$ cat src/rtl/instr_fetch_pkg.sv
// Shared types and constants for the instruction fetch stage: FSM states,
// instruction geometry, field positions and addressing-mode encodings.
package instr_fetch_pkg;

    typedef enum logic [1:0] {
        StIdle,
        StFetch,
        StHold,
        StDone
    } fetch_state_e;

    localparam int unsigned INSTR_BYTES = 3;
    localparam int unsigned CNT_W       = $clog2(INSTR_BYTES);
    localparam int unsigned INSTR_W     = 24;

    localparam int unsigned OPCODE_MSB = 23;
    localparam int unsigned OPCODE_LSB = 20;
    localparam int unsigned MODE_A_MSB = 17;
    localparam int unsigned MODE_A_LSB = 16;
    localparam int unsigned REG_A_MSB  = 13;
    localparam int unsigned REG_A_LSB  = 10;
    localparam int unsigned MODE_B_MSB = 9;
    localparam int unsigned MODE_B_LSB = 8;

    typedef enum logic [1:0] {
        ModeRegDirect = 2'b00,
        ModeMemDirect = 2'b01,
        ModeIndexed   = 2'b10,
        ModeImmediate = 2'b11
    } addr_mode_e;

    function automatic logic [3:0] get_opcode(input logic [INSTR_W-1:0] word);
        return word[OPCODE_MSB:OPCODE_LSB];
    endfunction

endpackage

$ cat src/rtl/instr_fetch_byte_shift.sv
// Byte capture register: stores one ROM byte per load at the given index and
// presents the bytes as one word with byte 0 in the most significant position.
module instr_byte_shift
    import instr_fetch_pkg::*;
#(
    parameter int unsigned DATA_W = 8
) (
    input  logic                          clk,
    input  logic                          rst,
    input  logic                          load,
    input  logic [CNT_W-1:0]              idx,
    input  logic [DATA_W-1:0]             din,
    output logic [INSTR_BYTES*DATA_W-1:0] word
);

    logic [INSTR_BYTES-1:0][DATA_W-1:0] bytes_q;

    always_ff @(posedge clk or posedge rst) begin
        if (rst) begin
            bytes_q <= '0;
        end else begin
            for (int i = 0; i < INSTR_BYTES; i++) begin
                if (load && (idx == CNT_W'(i))) begin
                    bytes_q[i] <= din;
                end
            end
        end
    end

    always_comb begin
        word = '0;
        for (int i = 0; i < INSTR_BYTES; i++) begin
            word[(INSTR_BYTES-1-i)*DATA_W +: DATA_W] = bytes_q[i];
        end
    end

endmodule

$ cat src/rtl/instr_fetch.sv
// Instruction fetch stage: walks the program ROM from address 0, assembles
// 3-byte instructions and hands them to the decoder over valid/ready.
module instr_fetch
    import instr_fetch_pkg::*;
#(
    parameter int unsigned       ADDR_W    = 6,
    parameter int unsigned       DATA_W    = 8,
    parameter logic [ADDR_W-1:0] PROG_LAST = 6'd32
) (
    input  logic                          clk,
    input  logic                          rst,
    input  logic                          start,
    output logic [ADDR_W-1:0]             rom_addr,
    output logic                          rom_cs,
    input  logic [DATA_W-1:0]             rom_data,
    output logic [INSTR_BYTES*DATA_W-1:0] instr,
    output logic [ADDR_W-1:0]             instr_pc,
    output logic                          instr_valid,
    input  logic                          instr_ready,
    output logic                          busy,
    output logic                          done
);

    fetch_state_e      state;
    logic [ADDR_W-1:0] pc;
    logic [CNT_W-1:0]  cnt;
    logic [ADDR_W:0]   next_last;
    logic              has_next;

    // Extra bit keeps the bound check from wrapping near the top of the ROM.
    assign next_last = {1'b0, pc} + (ADDR_W+1)'(INSTR_BYTES - 1);
    assign has_next  = (next_last <= {1'b0, PROG_LAST});

    instr_byte_shift #(
        .DATA_W (DATA_W)
    ) u_byte_shift (
        .clk  (clk),
        .rst  (rst),
        .load (state == StFetch),
        .idx  (cnt),
        .din  (rom_data),
        .word (instr)
    );

    always_ff @(posedge clk or posedge rst) begin
        if (rst) begin
            state       <= StIdle;
            pc          <= '0;
            cnt         <= '0;
            rom_addr    <= '0;
            rom_cs      <= 1'b0;
            instr_pc    <= '0;
            instr_valid <= 1'b0;
            busy        <= 1'b0;
            done        <= 1'b0;
        end else begin
            unique case (state)
                StIdle, StDone: begin
                    if (start) begin
                        state    <= StFetch;
                        pc       <= '0;
                        cnt      <= '0;
                        rom_addr <= '0;
                        rom_cs   <= 1'b1;
                        busy     <= 1'b1;
                        done     <= 1'b0;
                    end
                end
                StFetch: begin
                    rom_addr <= rom_addr + 1'b1;
                    pc       <= pc + 1'b1;
                    if (cnt == CNT_W'(INSTR_BYTES - 1)) begin
                        state       <= StHold;
                        rom_cs      <= 1'b0;
                        instr_valid <= 1'b1;
                        // pc still points at the last byte fetched.
                        instr_pc    <= pc - ADDR_W'(INSTR_BYTES - 1);
                    end else begin
                        cnt <= cnt + 1'b1;
                    end
                end
                StHold: begin
                    if (instr_ready) begin
                        instr_valid <= 1'b0;
                        if (has_next) begin
                            state  <= StFetch;
                            rom_cs <= 1'b1;
                            cnt    <= '0;
                        end else begin
                            state <= StDone;
                            busy  <= 1'b0;
                            done  <= 1'b1;
                        end
                    end
                end
                default: state <= StIdle;
            endcase
        end
    end

endmodule
$ cat config.mk
export PLATFORM = asap7
export DESIGN_NAME = instr_fetch
export DESIGN_NICKNAME = d
export VERILOG_FILES = /design/src/rtl/instr_fetch_pkg.sv /design/src/rtl/instr_fetch_byte_shift.sv /design/src/rtl/instr_fetch.sv
export SDC_FILE = /design/constraint.sdc
export NUM_CORES = 1
export LEC_CHECK = 0
export BUFFER_PORTS_ARGS = -buffer_cell BUFx2_ASAP7_75t_R
export CAP_MARGIN = 5
export CORE_MARGIN = 1
export CORE_UTILIZATION = 56
export CORNER = WC
export CTS_CLUSTER_SIZE = 10
export DETAILED_ROUTE_END_ITERATION = 10
export PLACE_DENSITY = 0.91
export SYNTH_ARGS = -nofsm -noshare
export SYNTH_HDL_FRONTEND = slang
export SYNTH_SLANG_ARGS = --single-unit
export TNS_END_PERCENT = 1
$ cat constraint.sdc
# times in ps, capacitances in fF
create_clock -name clk -period 490 [get_ports clk]
set_clock_uncertainty 5 [all_clocks]
set_input_delay 24.5 -clock clk [delete_from_list [all_inputs] [get_ports clk]]
set_output_delay 24.5 -clock clk [all_outputs]
set_load 2 [all_outputs]
==> impl_results.md, run 1 <==
- DRC: 0
- Count of cell types in the netlist: 32
- Starting density of the core: 58.1%
- PnR worst setup slack: 72.7 ps
- Syn Area/Cell: 0.144 um2
- Max Clk Rate: 2400 MHz
- Worst-Skew Late Latency: 86 ps
- Combinational Power Share: 54.1%
- Place WS: 83.9 ps
- # port buffers: 51
- Chip Width: 10.1 um
- DR iter-0 viols: 108
- Routed Antenna Nets: 0
- Critical path, cell by cell: OR4x1, NAND2x1, OA21x2
- # clock sinks: 50
- CTS Root Cell: BUFx2
- Kind of critical path: flop to flop
- CP peak stage delay: 160 ps
- Element type at the critical path end: flop
- Int Pwr: 304 uW
- Final Critical Period: 417 ps
- N_diodes: 0
- Tightest Pin Transition: 256 ps
- Drt wl/cell: 1.66 um
- Setup Buffers After CTS: 0
- CP Launch Type: flop
- Vias per inst: 6.13
- CTS tree: done
- Share of layout cells above drive strength 1: 39.0%
- Synth top area share: 52.1%
- Die Ht: 10.1 um
- Sequential share of the synthesized area: 52.1%
- All-Layer GR Usage: 9.04%
- Net Switching: 196 uW
- Critical Path Fanout Max: 16
- Num CTS Buffers: 5
- Worst-path clk slew: 63 ps
- Status: finished, final reports clean
- DR pass1 iterations: 3
- Final setup vio count: 0
- Layout area overhead: 24.1%
- Final core utilization: 72.2%
- Multi-input logic area: 14.0 um2
- Nets: 383
- Yosys top cell by area: DFFASRHQNx1
- Endpoints failing hold: 0
- Top cells by area, synth: DFFASRHQNx1 52%, OA21x2 9.3%, INVx1 5.7%
- Via Count: 2635
- Fill count: 330
- Mapped Cells: 252
- Mapped Area: 36.4 um2
- Die area: 101 um2
- Min-delay worst type: primary input to flop
- Sw frac: 39.1%
- Max_slew headroom: 20.1%
- GPL Wtd Cong: 0.516
- PwrDens: 11100 nW/um2
- Worst Path Required: 545 ps
- P_leak: 0.403 uW
- Longest Clk Path Bufs: 2
- Final slew viol count: 0
- # IOs: 52
- Reg area: 19.0 um2
- GR Overflow Total: 0
- Maximum VDD drop: 0.00307 V
- First-pass GRT wire length: 1170 um
- Row cnt: 29
- Largest net degree at the start of global routing: 37
- Min Hold Slack: 4.46 ps
- DRT Wirelength: 715 um
- Crit path arrival time: 473 ps
- Final period util: 85.2%
- Clock power frac: 8.2%
- Yosys reg bits: 50
- MaxCap Viol Count: 0
- TNS Setup: 0 ps
- H-Tree Depth: 2
- Post-DP HPWL: 510 um
- Core area: 62.6 um2
- Worst path slowest cell: DFFASRHQNx1
- RSZ-0062 raised after global routing: no
- Yosys warnings: 1
- Sequential power share: 37.7%
- Number of global-route vias before repair: 2580
## state kept, by name, indices dropped and copies added, names as in the netlist, 2 cells and up
register           flops
u_byte_shift.word     24
instr_pc               6
pc                     6
rom_addr               6
cnt                    2
state                  2
## layer usage
layer	global-route usage, %	wire [um]
M4	2.51	68
M7	0	0
M6	0	0
M2	18.6	233
M5	3.59	35
M3	19.4	377
## timing repair
action                                 in CTS  in global routing
hold buffers                               19                  0
resized for setup                           0                  0
endpoints found under the hold margin      62                  0
## critical path: cells and delay by family, from the launching register on
family | cells | cell delay [ps]
AOI/OAI and AO/OA | 1 | 40
DFF | 1 | 160
and+or+nand+nor | 2 | 187
## cell usage in the layout (no fill, tap or decap), types with 6 or more instances in the layout
cell	synthesis	layout
BUFx2	6	81
DFFASRHQNx1	50	50
TIEHIx1	1	50
INVx1	47	46
OA21x2	33	33
NAND2x1	23	23
AO21x1	16	16
OR2x2	13	13
OAI21x1	8	8
AND3x1	8	8
NOR2x1	6	6
OR3x1	6	6
## kinds of logic after synthesis
logic type      synth area share (%)
flops                           52.1
other cells                    0.120
fa+ha+maj                      0.361
xor+xnor                        1.76
simple gates                    16.0
buf+inv                         9.18
compound gates                  20.5
## power groups by stage
stage / Combinational (uW) / Sequential [uW] / Clock [uW]
finish: 270 / 189 / 41.1
global route: 283 / 191 / 44.2
CTS: 270 / 188 / 41.4
detailed placement: 267 / 191 / 0
global placement: 263 / 190 / 0
floorplan: 224 / 183 / 0
## through the flow
stage                     total power (uW)  area, um2  std cells
after CTS                              500       45.2        430
after global placement                 453       43.2        403
after floorplan                        407       38.5        301
final                                  500       45.2        430
after global routing                   518       45.2        430
after detailed placement               458       43.2        403
## final timing paths
path                       cells past startpoint  slack (ps)               endpoint         from
setup / recovery                               3          73   u_byte_shift.word[8]     state[0]
hold / removal                                 4           4            instr_valid  instr_ready
setup reg to reg                               3          73   u_byte_shift.word[8]     state[0]
hold reg to reg                                1          81            instr_valid  instr_valid
max in group asynchronous                      4         309  u_byte_shift.word[21]          rst
min in group asynchronous                      3          11            instr_pc[2]          rst
## layout make-up
cell class	instances	share of cell area, %
Timing Repair Buffer	76	12.3
Clock inverter	1	0.161
Multi-Input combinational cell	140	31.1
Tie cell	50	4.84
Tap cell	58	3.75
Inverter	48	4.71
Clock buffer	7	1.13
Sequential cell	50	42.0
## cell usage after synthesis (all sizes together)
| master | number |
|---|---|
| XOR2 | 3 |
| OAI21 | 8 |
| OA22 | 1 |
| OA211 | 2 |
| AO221 | 1 |
| OR5 | 1 |
| INV | 48 |
| AND3 | 8 |
| OR4 | 5 |
| DFFASRHQN | 50 |
| AO22 | 2 |
| NOR2 | 6 |
| AOI211 | 2 |
| OR2 | 13 |
| NAND2 | 23 |
| AND2 | 2 |
| TIEHI | 1 |
| AO32 | 1 |
| OR3 | 6 |
| AOI22 | 1 |
| AND4 | 1 |
| AOI21 | 2 |
| OA21 | 33 |
| BUF | 13 |
| MAJ | 1 |
| XNOR2 | 1 |
| AO21 | 17 |
Note: power is estimated with default switching activity, not from simulation.
==> inputs of run 2 (changes only) <==
--- a/config.mk
+++ b/config.mk
@@ -8,12 +8,15 @@
 export BUFFER_PORTS_ARGS = -buffer_cell BUFx2_ASAP7_75t_R
 export CAP_MARGIN = 5
 export CORE_MARGIN = 1
-export CORE_UTILIZATION = 56
+export CORE_UTILIZATION = 57
 export CORNER = WC
 export CTS_CLUSTER_SIZE = 10
 export DETAILED_ROUTE_END_ITERATION = 10
-export PLACE_DENSITY = 0.91
+export PLACE_DENSITY = 0.92
+export SKIP_LAST_GASP = 1
 export SYNTH_ARGS = -nofsm -noshare
 export SYNTH_HDL_FRONTEND = slang
+export SYNTH_HIERARCHICAL = 1
+export SYNTH_MINIMUM_KEEP_SIZE = 0
 export SYNTH_SLANG_ARGS = --single-unit
 export TNS_END_PERCENT = 1
==> impl_results.md, run 2 <==
- Status: finished with violations
- Failing checks: hold timing
- Yosys top cell by area: DFFASRHQNx1
- Mapped Area: 39.4 um2
- GPL Wtd Cong: 0.557
- Fill count: 340
- Synth top area share: 48.2%
- DRT Wirelength: 730 um
- Vias per inst: 6.49
- TNS Setup: 0 ps
- Worst-Skew Late Latency: 85 ps
- Final slew viol count: 0
- Tightest Pin Transition: 218 ps
- Via Count: 2888
- P_leak: 0.437 uW
- Die area: 106 um2
- Die Ht: 10.3 um
- Global-route M4 utilization: 2.17%
- Share of layout cells above drive strength 1: 34.0%
- Starting density of the core: 58.8%
- Element type at the critical path end: flop
- Yosys warnings: 33
- Longest Clk Path Bufs: 2
- Global Route M2 Usage: 19.8%
- First-pass GRT wire length: 1230 um
- Sequential share of the synthesized area: 48.2%
- Kind of critical path: flop to flop
- Min-delay worst type: primary input to async pin
- Setup Buffers After CTS: 0
- Maximum VDD drop: 0.00307 V
- Synth cell count leaders: 56 x INVx1, 50 x DFFASRHQNx1, 19 x AOI21x1
- Worst Path Required: 543 ps
- RSZ-0062 raised after global routing: no
- Sw frac: 41.2%
- Clock power frac: 10.1%
- Net Switching: 204 uW
- # port buffers: 51
- Final Power: 496 uW
- Most common cell after layout, fill and taps aside: BUFx2
- Most frequent cells in the layout: 79 x BUFx2, 56 x INVx1, 50 x DFFASRHQNx1, 50 x TIEHIx1, 19 x AOI21x1
- Min Hold Slack: -0.0227 ps
- Syn Area/Cell: 0.144 um2
- Post-DP HPWL: 556 um
- H-Tree Depth: 2
- Routed Antenna Nets: 0
- Int Pwr: 291 uW
- Main flop type after synthesis: DFFASRHQNx1
- PwrDens: 10500 nW/um2
- Sequential power share: 35.5%
- N_diodes: 0
- Chip Width: 10.3 um
- All-Layer GR Usage: 8.65%
- DRC: 0
- Row cnt: 30
- Final setup vio count: 0
- Number of global-route vias before repair: 2685
- Crit path arrival time: 513 ps
- Final period util: 94.0%
- # clock sinks: 50
- Yosys reg bits: 50
- GR Overflow Total: 0
- Ys async rst share: 100%
- DR pass1 iterations: 4
- CTS Root Cell: BUFx2
- Top Usage Layer GRT: M2
- Final Critical Period: 461 ps
- # IOs: 52
- Top-count cell post-synth: INVx1
- Mapped Cells: 273
- Drt wl/cell: 1.64 um
- Combinational Power Share: 54.3%
- Num CTS Buffers: 5
- DR iter-0 viols: 88
- Nets: 396
- Max Clk Rate: 2170 MHz
- CTS tree: done
- Count of cell types in the netlist: 35
- M3 usage: 17.2%
- Max reg flops: 24
- CP Launch Type: flop
- Max_slew headroom: 32.0%
- Core area: 66.9 um2
- Largest net degree at the start of global routing: 20
- Layout area overhead: 20.5%
- Worst-path clk slew: 67 ps
- MaxCap Viol Count: 0
- Endpoints failing hold: 1
- Critical Path Fanout Max: 17
- Top cells by area, synth: DFFASRHQNx1 48%, INVx1 6.2%, AOI21x1 5.6%
run 2: cell types whose count changed in the layout (fill, tap and decap cells not counted), sizes merged, moves of 8 or more:
| cell | previous run | this run |
|---|---|---|
| OR4 | 5 | 13 |
| AOI21 | 2 | 19 |
| OA21 | 33 | 16 |
| INV | 49 | 61 |
| NAND2 | 23 | 7 |
| OR2 | 13 | 1 |
| AND4 | 1 | 17 |
run 2: logic make-up (layout without fill, tap and decap cells):
group	after synthesis	in the layout	share of synthesized area (%)
AO/OA/AOI/OAI	68	68	19.4
XOR/XNOR	6	6	2.45
other	2	50	0.222
flip-flops	50	50	48.2
adder cells (fa/ha/maj)	1	1	0.333
buffers and inverters	78	142	12.2
AND/OR/NAND/NOR	68	68	17.3
run 2: power groups by stage:
stage / clock network [uW] / logic [uW] / registers (uW)
6_report: 50.2 / 269 / 176
5_1_grt: 53.0 / 283 / 179
4_1_cts: 50.7 / 269 / 176
3_5_place_dp: 0 / 267 / 179
2_1_floorplan: 0 / 230 / 173
3_3_place_gp: 0 / 263 / 178
run 2: repair_timing:
action | in CTS | in global routing
endpoints found under the setup margin | 0 | 0
endpoints found under the hold margin | 53 | 0
hold buffers | 11 | 0
gates resized for setup | 0 | 0
run 2: area by class of cell:
cell class | count | area, um2 | area share, %
tie | 50 | 2.19 | 4.61
inverter | 61 | 2.87 | 6.06
clock buffer | 8 | 0.816 | 1.72
timing repair buffer | 73 | 5.32 | 11.2
multi-input combinational | 143 | 15.5 | 32.7
tap | 60 | 1.75 | 3.69
sequential | 50 | 19.0 | 40.0
run 2: layer usage:
layer | vias to the layer above | wire length, um
M1 | 1074 | -
M2 | 1534 | 245
M3 | 239 | 368
M4 | 41 | 83
M5 | 0 | 32
M6 | 0 | 0
M7 | - | 0
run 2: final timing paths:
check,slack (ps),depth (start not counted),to,start
max,29,6,u_byte_shift/word[22],state[0]
min,-0.02,3,u_byte_shift/word[13],rst
max reg2reg,29,6,u_byte_shift/word[22],state[0]
min reg2reg,77,1,u_byte_shift/word[8],u_byte_shift/word[8]
max in group asynchronous,326,4,rom_addr[4],rst
min in group clk,10,4,pc[3],start
run 2: critical path, cell delays in order (launching register included):
cell         delay, ps
DFFASRHQNx1        112
INVx2               48
NAND2x2             43
INVx2               49
BUFx2               75
AND3x4              63
OA21x2              36
run 2: per-stage QoR:
| step | util [%] | setup WS [ps] | instance area (um2) | cells |
|---|---|---|---|---|
| after floorplan | - | 65.4 | 41.5 | 321 |
| after global placement | 68.5 | 56.8 | 45.8 | 426 |
| after detailed placement | 68.5 | 46.3 | 45.8 | 426 |
| after CTS | 70.9 | 34.3 | 47.4 | 445 |
| after global routing | 70.9 | 14.6 | 47.4 | 445 |
| final | 70.9 | 29.2 | 47.4 | 445 |
==> inputs of run 3 (changes only) <==
--- a/config.mk
+++ b/config.mk
@@ -12,7 +12,8 @@
 export CORNER = WC
 export CTS_CLUSTER_SIZE = 10
 export DETAILED_ROUTE_END_ITERATION = 10
-export PLACE_DENSITY = 0.92
+export HOLD_SLACK_MARGIN = 6.0
+export PLACE_DENSITY_LB_ADDON = 0.25
 export SKIP_LAST_GASP = 1
 export SYNTH_ARGS = -nofsm -noshare
 export SYNTH_HDL_FRONTEND = slang
==> impl_results.md, run 3 (synthesized netlist as in run 2, its figures left out) <==
- Status: finished, final reports clean
- Worst-path clk slew: 66 ps
- Top Usage Layer GRT: M2
- Nets: 398
- Routed Antenna Nets: 0
- Drt wl/cell: 1.60 um
- Die Ht: 10.3 um
- N_diodes: 0
- Most frequent cells in the layout: 81 x BUFx2, 56 x INVx1, 50 x DFFASRHQNx1, 50 x TIEHIx1, 19 x AOI21x1
- RSZ-0062 raised after global routing: no
- DRC: 0
- CP delay by family, top: buffers and inverters
- Endpoints failing hold: 0
- All-Layer GR Usage: 8.43%
- Critical path, cell by cell: INVx2, NAND2x2, INVx2, BUFx2, AND3x4, OA21x2
- # clock sinks: 50
- Max reg flops: 24
- Kind of critical path: flop to flop
- Reg-to-Reg End: u_byte_shift/word[23]
- Chip Width: 10.3 um
- Worst path slowest cell: DFFASRHQNx1
- Fill count: 385
- CTS Root Cell: BUFx2
- Final period util: 94.3%
- # IOs: 52
- Largest net degree at the start of global routing: 25
- Reg area: 19.0 um2
- PnR worst setup slack: 28.0 ps
- MaxCap Viol Count: 0
- Starting density of the core: 58.8%
- Share of layout cells above drive strength 1: 34.4%
- Core area: 66.9 um2
- P_leak: 0.439 uW
- CP dominant cell by count: INVx2
- # port buffers: 51
- Crit path arrival time: 516 ps
- Row cnt: 30
- Global-route M4 utilization: 2.10%
- Multi-input logic area: 15.5 um2
- R2r setup slk: 28 ps
- Max_slew headroom: 37.4%
- Worst R2R Path Depth: 6
- TNS Setup: 0 ps
- Final slew viol count: 0
- First-pass GRT wire length: 1190 um
- M3 usage: 16.7%
- GPL Wtd Cong: 0.530
- Final setup vio count: 0
- Layout area overhead: 20.9%
- Via Count: 2795
- Most common cell after layout, fill and taps aside: BUFx2
- Worst-Skew Late Latency: 84 ps
- GR Overflow Total: 0
- Num CTS Buffers: 5
- DR pass1 iterations: 3
- Post-DP HPWL: 550 um
- Reg-to-Reg Start: state[0]
- Tightest Pin Transition: 200 ps
- Max Clk Rate: 2160 MHz
- CP peak stage delay: 112 ps
- H-Tree Depth: 2
- Critical path buffer and inverter count: 3
- Worst Path Required: 544 ps
- Number of global-route vias before repair: 2621
- Global Route M2 Usage: 19.6%
- DRT Wirelength: 717 um
- Critical Path Fanout Max: 17
- PwrDens: 10400 nW/um2
- Maximum VDD drop: 0.00279 V
- Element type at the critical path end: flop
- DR iter-0 viols: 55
- CP Launch Type: flop
- CTS tree: done
- Setup Buffers After CTS: 0
- Final Critical Period: 462 ps
- Longest Clk Path Bufs: 2
- Min-delay worst type: primary input to async pin
- Vias per inst: 6.25
- Final Power: 495 uW
- Place WS: 45.4 ps
- Die area: 106 um2
-- run 3: changes by cell type in the layout (fill, tap and decap cells not counted) --
| cell | delta |
|---|---|
| BUFx2 | +2 |
-- run 3: routing by layer --
layer  part of all wire [%]  routed length, um  vias to the layer above
M2                       38                274                     1510
M7                        0                  0                        -
M4                      8.8                 63                       35
M6                        0                  0                        0
M3                       49                349                      172
M1                        -                  -                     1078
M5                      4.0                 29                        0
-- run 3: cell type report --
class,instances,share of cell area [%]
Clock buffer,8,1.72
Inverter,61,6.04
Tap cell,60,3.68
Sequential cell,50,39.8
Multi-Input combinational cell,143,32.6
Timing Repair Buffer,75,11.5
Tie cell,50,4.60
-- run 3: report_power, final --
group	switching, uW	internal [uW]
Combinational	147	123
Sequential	27.3	147
Clock	28.2	21.8
-- run 3: worst reg2reg max path, stage delays in order (launching register included) --
cell and delay, ps:
DFFASRHQNx1 112, INVx2 49, NAND2x2 45, INVx2 49
BUFx2 75, AND3x4 65, OA21x2 37
-- run 3: worst max path at each step --
stage                   from                    end  slack [ps]  depth (start not counted)
floorplan           state[0]   u_byte_shift/word[0]          65                          9
global placement    state[0]  u_byte_shift/word[20]          56                          6
detailed placement  state[0]  u_byte_shift/word[21]          45                          6
CTS                 state[0]  u_byte_shift/word[21]          33                          6
global route        state[0]  u_byte_shift/word[18]          19                          6
finish              state[0]  u_byte_shift/word[23]          28                          6
-- run 3: through the flow --
stage	area, um2	utilization (%)	std cells	hold WS, ps
after floorplan	41.5	-	321	40.6
after global placement	45.8	68.5	426	65.3
after detailed placement	45.8	68.5	426	69.3
after CTS	47.6	71.1	447	8.73
after global routing	47.6	71.1	447	9.61
final	47.6	71.1	447	13.3
-- run 3: timing repair --
action,in CTS,in global routing
hold buffers,13,0
hold endpoints to repair,65,0
resized for setup,0,0
